$ cat config.mk
export PLATFORM = asap7
export DESIGN_NAME = logical_vec
export DESIGN_NICKNAME = d
export VERILOG_FILES = /design/src/rtl/logical_vec.sv
export SDC_FILE = /design/constraint.sdc
export NUM_CORES = 1
export LEC_CHECK = 0
export ABC_AREA = 1
export BUFFER_PORTS_ARGS = -buffer_cell BUFx2_ASAP7_75t_R
export CAP_MARGIN = 40
export CORE_MARGIN = 1.2
export CORE_UTILIZATION = 30
export CORNER = BC
export CTS_CLUSTER_DIAMETER = 40
export CTS_CLUSTER_SIZE = 20
export DETAILED_ROUTE_END_ITERATION = 7
export GPL_ROUTABILITY_DRIVEN = 0
export HOLD_SLACK_MARGIN = 2.0
export PLACE_DENSITY = 0.55
export SETUP_SLACK_MARGIN = 20.0
export SLEW_MARGIN = 25
export SYNTH_ARGS = -nofsm -noshare
export SYNTH_HDL_FRONTEND = slang
export SYNTH_SLANG_ARGS = --single-unit
$ cat constraint.sdc
# times in ps, capacitances in fF
create_clock -name clk -period 250 [get_ports clk]
set_input_delay 12.5 -clock clk [delete_from_list [all_inputs] [get_ports clk]]
set_output_delay 12.5 -clock clk [all_outputs]
set_load 10 [all_outputs]
$ cat src/rtl/logical_vec.sv
// Multi-lane bitwise logic unit: eight operators over LANES independent lanes,
// two-stage valid/ready pipeline with per-lane enable and per-lane zero flags.
module logical_vec #(
    parameter int SRC_WIDTH     = 32,
    parameter int OUT_WIDTH     = 32,
    parameter int LANES         = 4,
    parameter int CONTROL_WIDTH = 11
) (
    input  logic                           clk,
    input  logic                           rst,
    input  logic                           in_valid,
    output logic                           in_ready,
    input  logic [LANES*SRC_WIDTH-1:0]     src1,
    input  logic [LANES*SRC_WIDTH-1:0]     src2,
    input  logic [CONTROL_WIDTH-1:0]       control,
    input  logic [LANES-1:0]               lane_en,
    output logic                           out_valid,
    input  logic                           out_ready,
    output logic [LANES*OUT_WIDTH-1:0]     out,
    output logic [LANES-1:0]               out_zero
);

    typedef enum logic [2:0] {
        OP_NOT  = 3'd0,
        OP_AND  = 3'd1,
        OP_OR   = 3'd2,
        OP_XOR  = 3'd3,
        OP_NAND = 3'd4,
        OP_NOR  = 3'd5,
        OP_XNOR = 3'd6,
        OP_ANDN = 3'd7
    } op_e;

    // Stage 1 holding registers
    logic                       s1_valid_reg;
    logic [LANES*SRC_WIDTH-1:0] s1_src1_reg;
    logic [LANES*SRC_WIDTH-1:0] s1_src2_reg;
    op_e                        s1_op_reg;
    logic [LANES-1:0]           s1_lane_en_reg;

    // Stage 2 (output) registers
    logic                       out_valid_reg;
    logic [LANES*OUT_WIDTH-1:0] out_reg;
    logic [LANES-1:0]           out_zero_reg;

    logic [LANES*OUT_WIDTH-1:0] out_next;
    logic [LANES-1:0]           out_zero_next;

    logic s2_free;
    logic s1_advance;
    logic accept;
    op_e  op_in;

    assign op_in      = op_e'(control[7:5]);
    assign s2_free    = !out_valid_reg || out_ready;
    assign s1_advance = s1_valid_reg && s2_free;
    assign in_ready   = !s1_valid_reg || s2_free;
    assign accept     = in_valid && in_ready;

    // Only the operator field of the shared ALU control word matters here.
    generate
        if (CONTROL_WIDTH > 8) begin : g_ctl_hi
            logic unused_ctl_hi;
            assign unused_ctl_hi = ^control[CONTROL_WIDTH-1:8];
        end
    endgenerate
    logic unused_ctl_lo;
    assign unused_ctl_lo = ^control[4:0];

    // Stage 1: loads whenever it is empty or draining into stage 2.
    always_ff @(posedge clk) begin
        if (rst) begin
            s1_valid_reg <= 1'b0;
        end else if (in_ready) begin
            s1_valid_reg <= in_valid;
        end
    end

    always_ff @(posedge clk) begin
        if (!rst && accept) begin
            s1_src1_reg    <= src1;
            s1_src2_reg    <= src2;
            s1_op_reg      <= op_in;
            s1_lane_en_reg <= lane_en;
        end
    end

    // Per-lane operator evaluation from the stage 1 registers.
    genvar gi;
    generate
        for (gi = 0; gi < LANES; gi++) begin : g_lane
            logic [SRC_WIDTH-1:0] a;
            logic [SRC_WIDTH-1:0] b;
            logic [SRC_WIDTH-1:0] op_res;
            logic [SRC_WIDTH-1:0] lane_res;

            assign a = s1_src1_reg[gi*SRC_WIDTH +: SRC_WIDTH];
            assign b = s1_src2_reg[gi*SRC_WIDTH +: SRC_WIDTH];

            always_comb begin
                op_res = '0;
                case (s1_op_reg)
                    OP_NOT:  op_res = ~b;
                    OP_AND:  op_res = a & b;
                    OP_OR:   op_res = a | b;
                    OP_XOR:  op_res = a ^ b;
                    OP_NAND: op_res = ~(a & b);
                    OP_NOR:  op_res = ~(a | b);
                    OP_XNOR: op_res = ~(a ^ b);
                    OP_ANDN: op_res = a & ~b;
                    default: op_res = '0;
                endcase
            end

            // Disabled lanes pass operand A through untouched.
            assign lane_res = s1_lane_en_reg[gi] ? op_res : a;

            assign out_next[gi*OUT_WIDTH +: OUT_WIDTH] = lane_res;
            assign out_zero_next[gi]                   = ~|lane_res;
        end
    endgenerate

    // Stage 2: a new result replaces the old one in the same cycle it is taken.
    always_ff @(posedge clk) begin
        if (rst) begin
            out_valid_reg <= 1'b0;
            out_reg       <= '0;
            out_zero_reg  <= '0;
        end else if (s1_advance) begin
            out_valid_reg <= 1'b1;
            out_reg       <= out_next;
            out_zero_reg  <= out_zero_next;
        end else if (out_ready) begin
            out_valid_reg <= 1'b0;
        end
    end

    assign out_valid = out_valid_reg;
    assign out       = out_reg;
    assign out_zero  = out_zero_reg;

endmodule

$ cat asap7_excerpts/config.mk
# From asap7/config.mk (excerpt)
# The design's config.mk overrides what is set with ?=.
export DONT_USE_CELLS          = *x1p*_ASAP7* *xp*_ASAP7*
export DONT_USE_CELLS          += SDF* ICG*
export IO_PLACER_H             ?= M4
export IO_PLACER_V             ?= M5
export MIN_ROUTING_LAYER       ?= M2
export MIN_CLK_ROUTING_LAYER   ?= M4
export MAX_ROUTING_LAYER       ?= M7
$ cat asap7_excerpts/tech.lef
# From asap7/lef/asap7_tech_1x_201209.lef (excerpt)
LAYER M1
  TYPE ROUTING ;
  DIRECTION VERTICAL ;
  PITCH 0.036 ;
  WIDTH 0.018 ;
END M1
LAYER M2
  TYPE ROUTING ;
  DIRECTION HORIZONTAL ;
  WIDTH 0.018 ;
  PITCH 0.045 0.036 ;
END M2
LAYER M3
  TYPE ROUTING ;
  DIRECTION VERTICAL ;
  PITCH 0.036 ;
  WIDTH 0.018 ;
END M3
LAYER M4
  TYPE ROUTING ;
  DIRECTION HORIZONTAL ;
  PITCH 0.048 ;
  WIDTH 0.024 ;
END M4
LAYER M5
  TYPE ROUTING ;
  DIRECTION VERTICAL ;
  PITCH 0.048 ;
  WIDTH 0.024 ;
END M5
LAYER M6
  TYPE ROUTING ;
  DIRECTION HORIZONTAL ;
  PITCH 0.064 ;
  WIDTH 0.032 ;
END M6
LAYER M7
  TYPE ROUTING ;
  DIRECTION VERTICAL ;
  PITCH 0.064 ;
  WIDTH 0.032 ;
  TYPE ROUTING ;
  DIRECTION VERTICAL ;
END M7
# From asap7/lef/asap7sc7p5t_28_R_1x_220121a.lef (excerpt)
SITE asap7sc7p5t
  CLASS CORE ;
  SIZE 0.054 BY 0.270 ;
END asap7sc7p5t
$ cat asap7_excerpts/setRC.tcl
# From asap7/setRC.tcl (excerpt)
# Resistance in kohm and capacitance in fF, per um of wire. Final timing uses extracted values instead.
set_layer_rc -layer M2 -resistance 4.62311E-02 -capacitance 1.84542E-01
set_layer_rc -layer M3 -resistance 3.63251E-02 -capacitance 1.53955E-01
set_layer_rc -layer M4 -resistance 2.03083E-02 -capacitance 1.89434E-01
set_layer_rc -layer M5 -resistance 1.93005E-02 -capacitance 1.71593E-01
set_layer_rc -layer M6 -resistance 1.18619E-02 -capacitance 1.76146E-01
set_layer_rc -layer M7 -resistance 1.25311E-02 -capacitance 1.47030E-01
set_wire_rc -signal -resistance 3.23151E-02 -capacitance 1.73323E-01
set_wire_rc -clock -resistance 5.13971E-02 -capacitance 1.44549E-01
$ cat asap7_excerpts/cells.lib
/* An excerpt, not the whole library; the values are those that the flow read. It holds, for a
   selection of cell families, the type with the most instances after synthesis. Some cells of the
   worst setup path after synthesis are included. Delay tables are given for some arcs of that path,
   cut to the rows and columns near its slews and loads. The other tables are samples, cut to their
   first index points. Units and nominal conditions, the same in each file, are given once.
   Everything else is left out. */
/* asap7/lib/NLDM/asap7sc7p5t_AO_RVT_FF_nldm_211120.lib.gz */
library (asap7sc7p5t_AO_RVT_FF_nldm_211120) {
  delay_model : table_lookup;
  capacitive_load_unit (1,ff);
  leakage_power_unit : "1pW";
  time_unit : "1ps";
  voltage_unit : "1V";
  nom_temperature : 0;
  nom_voltage : 0.77;
  operating_conditions (PVT_0P77V_0C) {
    process : 1;
    temperature : 0;
    voltage : 0.77;
  }
  lu_table_template (delay_template_7x7_x1) {
    variable_1 : input_net_transition;
    variable_2 : total_output_net_capacitance;
  }
  cell (AOI21x1_ASAP7_75t_R) {
    area : 0.11664;
    pin (Y) {
      direction : output;
      function : "(!A1 * !B) + (!A2 * !B)";
      timing () {
        related_pin : "A2";
        timing_sense : negative_unate;
        timing_type : combinational;
        cell_fall (delay_template_7x7_x1) {
          index_1 ("10, 20");
          index_2 ("0.36, 0.72");
          values ( \
            "6.09042, 6.92913", \
            "7.27869, 8.257" \
          );
        }
      }
    }
    pin (A1) {
      direction : input;
      capacitance : 1.23979;
      rise_capacitance : 1.22328;
      fall_capacitance : 1.23979;
    }
    pin (A2) {
      direction : input;
      capacitance : 1.08977;
      rise_capacitance : 1.08884;
      fall_capacitance : 1.08977;
    }
    pin (B) {
      direction : input;
      capacitance : 1.24162;
      rise_capacitance : 1.24162;
      fall_capacitance : 1.23913;
    }
  }
}
/* asap7/lib/NLDM/asap7sc7p5t_INVBUF_RVT_FF_nldm_220122.lib.gz */
library (asap7sc7p5t_INVBUF_RVT_FF_nldm_211120) {
  lu_table_template (delay_template_7x7_x1) {
    variable_1 : input_net_transition;
    variable_2 : total_output_net_capacitance;
  }
  cell (BUFx6f_ASAP7_75t_R) {
    area : 0.1458;
    pin (Y) {
      direction : output;
      function : "A";
      timing () {
        related_pin : "A";
        timing_sense : positive_unate;
        timing_type : combinational;
        cell_rise (delay_template_7x7_x1) {
          index_1 ("5, 10, 20");
          index_2 ("5.76, 11.52, 23.04, 46.08");
          values ( \
            "12.8783, 15.8158, 21.211, 31.6714", \
            "14.4453, 17.3573, 22.7503, 33.1754", \
            "17.0001, 19.9247, 25.3504, 35.7968" \
          );
        }
      }
    }
    pin (A) {
      direction : input;
      capacitance : 1.33316;
      rise_capacitance : 1.33316;
      fall_capacitance : 1.32962;
    }
  }
  cell (INVx1_ASAP7_75t_R) {
    area : 0.04374;
    leakage_power () {
      value : 32.6162;
    }
    pin (Y) {
      direction : output;
      function : "!A";
    }
    pin (A) {
      direction : input;
      capacitance : 0.683716;
      rise_capacitance : 0.683678;
      fall_capacitance : 0.683716;
    }
  }
}
/* asap7/lib/NLDM/asap7sc7p5t_OA_RVT_FF_nldm_211120.lib.gz */
library (asap7sc7p5t_OA_RVT_FF_nldm_211120) {
  lu_table_template (delay_template_7x7_x1) {
    variable_1 : input_net_transition;
    variable_2 : total_output_net_capacitance;
  }
  cell (OAI21x1_ASAP7_75t_R) {
    area : 0.11664;
    pin (Y) {
      direction : output;
      function : "(!A1 * !A2) + (!B)";
      timing () {
        related_pin : "A2";
        timing_sense : negative_unate;
        timing_type : combinational;
        cell_rise (delay_template_7x7_x1) {
          index_1 ("5, 10, 20");
          index_2 ("0.72, 1.44, 2.88");
          values ( \
            "7.62249, 9.5004, 13.1941", \
            "8.79694, 10.7015, 14.4116", \
            "10.6223, 12.7978, 16.8088" \
          );
        }
      }
    }
    pin (A1) {
      direction : input;
      capacitance : 1.23921;
      rise_capacitance : 1.23921;
      fall_capacitance : 1.22492;
    }
    pin (A2) {
      direction : input;
      capacitance : 1.07892;
      rise_capacitance : 1.07761;
      fall_capacitance : 1.07892;
    }
    pin (B) {
      direction : input;
      capacitance : 1.37889;
      rise_capacitance : 1.37827;
      fall_capacitance : 1.37889;
    }
  }
}
/* asap7/lib/NLDM/asap7sc7p5t_SIMPLE_RVT_FF_nldm_211120.lib.gz */
library (asap7sc7p5t_SIMPLE_RVT_FF_nldm_250407) {
  lu_table_template (delay_template_7x7) {
    variable_1 : input_net_transition;
    variable_2 : total_output_net_capacitance;
  }
  power_lut_template (power_template_7x7) {
    variable_1 : input_transition_time;
    variable_2 : total_output_net_capacitance;
  }
  cell (NAND2x1_ASAP7_75t_R) {
    area : 0.08748;
    cell_leakage_power : 73.0228;
    leakage_power () {
      value : 73.0228;
    }
    pin (Y) {
      direction : output;
      function : "(!A) + (!B)";
      timing () {
        related_pin : "B";
        timing_sense : negative_unate;
        timing_type : combinational;
        cell_fall (delay_template_7x7) {
          index_1 ("20, 40, 80");
          index_2 ("1.44, 2.88, 5.76");
          values ( \
            "9.95867, 13.8238, 19.9753", \
            "12.2779, 17.3905, 25.3686", \
            "14.7092, 21.5665, 32.2384" \
          );
        }
      }
      internal_power () {
        related_pin : "B";
        rise_power (power_template_7x7) {
          index_1 ("5, 10, 20");
          index_2 ("0.72, 1.44, 2.88");
          values ( \
            "0.258992, 0.283162, 0.305277", \
            "0.236216, 0.257186, 0.281577", \
            "0.228164, 0.240709, 0.257539" \
          );
        }
      }
    }
    pin (A) {
      direction : input;
      capacitance : 1.07898;
      rise_capacitance : 1.07898;
      fall_capacitance : 1.04531;
    }
    pin (B) {
      direction : input;
      capacitance : 1.08055;
      rise_capacitance : 1.07894;
      fall_capacitance : 1.08055;
    }
  }
  cell (NOR2x1_ASAP7_75t_R) {
    area : 0.08748;
    cell_leakage_power : 45.8729;
    leakage_power () {
      value : 45.8729;
    }
    pin (Y) {
      direction : output;
      function : "(!A * !B)";
      timing () {
        related_pin : "A";
        timing_sense : negative_unate;
        timing_type : combinational;
        cell_fall (delay_template_7x7) {
          index_1 ("5, 10, 20");
          index_2 ("0.72, 1.44");
          values ( \
            "6.96654, 8.75091", \
            "8.47459, 10.2766", \
            "10.7685, 13.0528" \
          );
        }
      }
    }
    pin (A) {
      direction : input;
      capacitance : 1.08944;
      rise_capacitance : 1.05275;
      fall_capacitance : 1.08944;
    }
    pin (B) {
      direction : input;
      capacitance : 1.10419;
      rise_capacitance : 1.10419;
      fall_capacitance : 1.10223;
    }
  }
}
/* asap7/lib/NLDM/asap7sc7p5t_SEQ_RVT_FF_nldm_220123.lib */
library (asap7sc7p5t_SEQ_RVT_FF_nldm_220123) {
  power_lut_template (passive_power_template_7x1) {
    variable_1 : input_transition_time;
  }
  cell (DFFHQNx1_ASAP7_75t_R) {
    area : 0.2916;
    leakage_power () {
      value : 150.698;
    }
    pin (QN) {
      direction : output;
      function : "IQN";
    }
    pin (CLK) {
      direction : input;
      capacitance : 0.52201;
      rise_capacitance : 0.517449;
      fall_capacitance : 0.52201;
      internal_power () {
        when : "(!D * !QN)";
        fall_power (passive_power_template_7x1) {
          index_1 ("5, 10, 20");
          values ( \
            "0.729938, 0.724046, 0.718802" \
          );
        }
      }
    }
    pin (D) {
      direction : input;
      capacitance : 0.62135;
      rise_capacitance : 0.62135;
      fall_capacitance : 0.619256;
    }
    ff (IQN,IQNN) {
      clocked_on : "CLK";
      next_state : "!D";
    }
  }
}
Cells and area after synthesis, for the excerpt's cell types
{ "synth_cell_usage": {"columns": ["lib_cell", "count", "area_um2"], "rows": [
  ["NAND2x1", 583, 51.001],
  ["NOR2x1", 408, 35.692],
  ["DFFHQNx1", 397, 115.765],
  ["INVx1", 366, 16.009],
  ["AOI21x1", 259, 30.210],
  ["OAI21x1", 251, 29.277],
  ["BUFx6f", 8, 1.166],
  ["other types (27)", 1302, 127.181],
  ["all cells", 3574, 406.301]
]} }

Slew, load and delay along the worst setup path after synthesis
OpenSTA, ideal clock, no wires.
{ "synth_path_start": {"path_type": "register -> register", "launch_clock_arrival_ps": 0.0} }
{ "synth_arcs": {"columns": ["lib_cell", "arc", "edge_in_out", "in_slew_ps", "fanout", "load_cap_fF", "cell_delay_ps", "out_arrival_ps"], "rows": [
  ["DFFHQNx1", "CLK->QN", "rise->rise", 0.0, 1, 1.33, 35.1, 35.1],
  ["BUFx6f", "A->Y", "rise->rise", 16.7, 10, 17.00, 21.6, 56.7],
  ["INVx4", "A->Y", "rise->fall", 20.6, 5, 6.67, 10.7, 67.4],
  ["NOR2x1", "B->Y", "fall->rise", 13.2, 5, 4.68, 18.9, 86.3],
  ["NAND2x1", "B->Y", "rise->fall", 30.8, 4, 4.00, 18.5, 104.9],
  ["BUFx3", "A->Y", "fall->fall", 25.4, 10, 10.32, 26.3, 131.2],
  ["AND2x2", "A->Y", "fall->fall", 20.4, 1, 1.08, 19.3, 150.5],
  ["OAI21x1", "A2->Y", "fall->rise", 6.6, 1, 1.08, 8.9, 159.5],
  ["OAI21x1", "A2->Y", "rise->fall", 14.1, 2, 2.14, 10.7, 170.2],
  ["NAND2x1", "A->Y", "fall->rise", 16.2, 1, 1.05, 12.2, 182.4],
  ["NOR2x1", "A->Y", "rise->fall", 13.6, 1, 1.08, 10.3, 192.7],
  ["NAND2x1", "B->Y", "fall->rise", 11.3, 1, 1.10, 9.3, 202.0],
  ["NOR2x1", "B->Y", "rise->fall", 12.7, 1, 1.34, 9.4, 211.4],
  ["NAND3x1", "B->Y", "fall->rise", 12.2, 1, 1.09, 12.6, 224.0],
  ["AOI21x1", "A2->Y", "rise->fall", 17.4, 1, 0.62, 7.6, 231.6]
]} }
{ "synth_path_end": {"arrival_time_ps": 231.6, "required_ps": 238.8, "path_slack_ps": 7.2} }

==> qor.csv <==
stage;metric;value;unit
status;outcome;finished with violations;
status;failing checks;negative setup slack;
sta;Clock Skew;10.4;ps
critical_path;Worst EP required;308;ps
cts;clk root buf;BUFx8;
sta;Slew @ Worst Pin;174;ps
sta;setup_tns;-77.7;ps
floorplan;die height;39.2;µm
sta;final setup violation count;5;
yosys;post-synthesis sequential area ratio;28.5;%
sta;Pins Over Slew Limit;0;
min_path;hold path endpoint;s1_src1_reg[86]$_DFFE_PP_;
critical_path;critical path arrival;328;ps
critical_path;CP endpoint kind;flip-flop;
yosys;synthesis-stage register bit count;397;
critical_path;Critical Path Start Type;flip-flop;
power;PD cells;17200;nW/µm²
final_layout;NumNets Final;5571;
sta;Period Utilization, post-route;108;%
global_routing;number of global-route vias before repair;32900;
cts;clock slew seen by the registers of the worst setup and hold paths;16;ps
yosys;syn nets;3849;
final_layout;n_diodes;0;
power;leak pwr;357;nW
floorplan;Core Box Area;1340;µm²
floorplan;# IOs;409;
sta;final worst path period need;270;ps
power;Power Total;9.70;mW
sta;slack of the critical path;-19.8;ps
global_routing;largest net degree at the start of global routing;64;
final_layout;Register Area;116;µm²
yosys;Distinct cells, synth;34;
global_routing;Overall Global Routing Usage;10.2;%
sta;relative slew slack;45.7;%
final_layout;fillers;7134;
critical_path;WS Path Type;flip-flop to flip-flop;
yosys;top-area cell type share of the netlist area;28.5;%
floorplan;Starting Density;30.4;%
floorplan;row count;135;
routing;via-per-instance ratio;6.68;
place;dpl hpwl;10.1;mm
routing;Routed WL;13.6;mm
min_path;hold path start;src1[86];
final_layout;Multi-input gate area;254;µm²
routing;wire length per cell;2.41;µm
critical_path;CP Cell Sequence;BUFx6f > BUFx6f > BUFx6f > BUFx3 > NAND3x1 > NAND3x1 > OAI21x1 > NAND2x1 > NOR2x1 > NAND2x1 > NOR2x1 > NAND3x1 > AOI21x1;
cts;Longest Clk Path Bufs;3;
critical_path;Worst R2R Path Depth;13;
yosys;asr flop ratio synth;0;%
routing;Starting DRT DRC Count;584;
critical_path;slowest stage delay, CP;53;ps
cts;CTS tree;built;
yosys;Yosys top cell by area;DFFHQNx1;
critical_path;Critical Path Fanout Max;22;
final_layout;share of cells above drive strength 1;46.1;%
global_routing;Congestion Overflow GR;0;
yosys;synthesized area;406;µm²
critical_path;FF-to-FF Start;s1_op_reg[2]$_DFFE_PP_;
sta;Max Clk Rate;3710;MHz
floorplan;die area;1540;µm²
flow_run;max_cap viols;0;
yosys;ys flop type;DFFHQNx1;
sta;endpoints failing hold;0;
yosys;most frequent cell after synthesis;NAND2x1;
yosys;most frequent cells after synthesis;NAND2x1, NOR2x1, DFFHQNx1, INVx1, AO21x1;
critical_path;Register-to-Register Setup Slack;-20;ps
cts;CTS Buf Count;23;
global_routing;first-pass GRT wire length;19.4;mm
critical_path;Worst path slowest cell;DFFHQNx3;
yosys;post-synthesis cell count;3574;
cts;Sink Count;397;
final_layout;Synth-to-Final Area Change;38.4;%
routing;post-detailed-route count of antenna-violating nets;0;
cts;Worst-Skew Late Latency;78;ps
routing;Residual DRC;0;
yosys;ranking of synthesized cells by area;DFFHQNx1, NAND2x1, NOR2x1, AOI21x1, OAI21x1;
floorplan;die width;39.2;µm
yosys;syn_area_per_cell;0.114;µm²
power;maximum VDD drop;6.86;mV
yosys;Ys Warns;1;
sta;RSZ-0062 raised after global routing;yes;
place;IO Port Bufs;400;
min_path;hold depth;7;
routing;via count;37700;
min_path;Hold Path Class;input pin to flip-flop;
critical_path;RR Endpoint;out_zero[0]$_SDFFE_PP0P_;
routing;Pre-antenna DRT Iters;4;
cts;htree depth;1;
[cells in the final DEF (no fill, tap or decap), drive strengths merged]
cell type / n
AND4: 1
BUF: 2005
OA22: 1
AO21: 311
DFFHQN: 397
AOI22: 2
OA211: 9
AOI211: 5
OAI21: 251
INV: 372
AND2: 86
OR2: 16
AND3: 180
XNOR2: 28
AOI21: 259
NOR3: 20
XOR2: 9
NAND2: 591
AOI221: 1
OAI22: 2
NOR2: 413
OA21: 252
NAND3: 92
[report_power, final]
part / switching, mW / total, mW / internal (mW)
Clock: 0.885 / 1.74 / 0.858
Combinational: 2.57 / 4.82 / 2.24
Sequential: 0.352 / 3.14 / 2.79
Total: 3.81 / 9.70 / 5.89
[cell type report]
cell class | instances | area share, %
Clock buffer | 32 | 1.38
Multi-Input combinational cell | 2529 | 45.2
Inverter | 372 | 2.97
Sequential cell | 397 | 20.6
Tap cell | 338 | 1.75
Timing Repair Buffer | 1973 | 28.2
[worst max-delay path, delay by kind of cell (launching register included)]
kind | cells | cell delay, ps
buffers and inverters | 4 | 80
and+or+nand+nor | 7 | 72
DFF | 1 | 53
AOI/OAI and AO/OA | 2 | 24
[per-stage QoR]
step	instance area (µm²)	std cells	util, %	setup WS [ps]	hold slack, ps
2_1_floorplan	407	3574	-	8.70	18.1
3_3_place_gp	461	4383	34.5	-15.0	29.6
3_5_place_dp	461	4383	34.5	-14.3	29.7
4_1_cts	537	5326	40.1	-14.0	-42.8
5_1_grt	562	5641	42.0	-24.3	2.02
6_report	562	5641	42.0	-19.8	3.32
[layer usage]
metal / routed length, µm / track usage (%) / up-vias
M4: 1190 / 2.25 / 275
M6: 0 / 0 / 0
M7: 0 / 0 / -
M2: 5400 / 24.3 / 20600
M5: 417 / 1.83 / 4
M1: - / - / 14900
M3: 6600 / 20.9 / 1868
[worst max path at each step]
stage	from	end	slack, ps	cells past startpoint
3_3_place_gp	s1_op_reg[2]$_DFFE_PP_	out_zero[1]$_SDFFE_PP0P_	-15	15
4_1_cts	s1_op_reg[2]$_DFFE_PP_	out_zero[1]$_SDFFE_PP0P_	-14	14
6_report	s1_op_reg[2]$_DFFE_PP_	out_zero[0]$_SDFFE_PP0P_	-20	13
2_1_floorplan	s1_op_reg[1]$_DFFE_PP_	out_zero[1]$_SDFFE_PP0P_	9	15
3_5_place_dp	s1_op_reg[2]$_DFFE_PP_	out_zero[1]$_SDFFE_PP0P_	-14	15
5_1_grt	s1_op_reg[2]$_DFFE_PP_	out_zero[2]$_SDFFE_PP0P_	-24	14
[cells by family after synthesis]
| kind of cell | synth area share [%] |
|---|---|
| DFF | 28.5 |
| xor gates and xnor gates | 1.46 |
| buffers and inverters | 9.29 |
| and+or+nand+nor | 32.4 |
| AOI/OAI and AO/OA | 28.4 |
[repair_timing]
action	4_1_cts	5_1_grt
gates resized for setup	28	28
pin swaps	7	23
setup buffers	19	23
setup endpoints to repair	22	65
hold buffers	890	291
endpoints found under the hold margin	272	150
cloned	2	1
No activity file was read; power rests on OpenSTA's default activity.
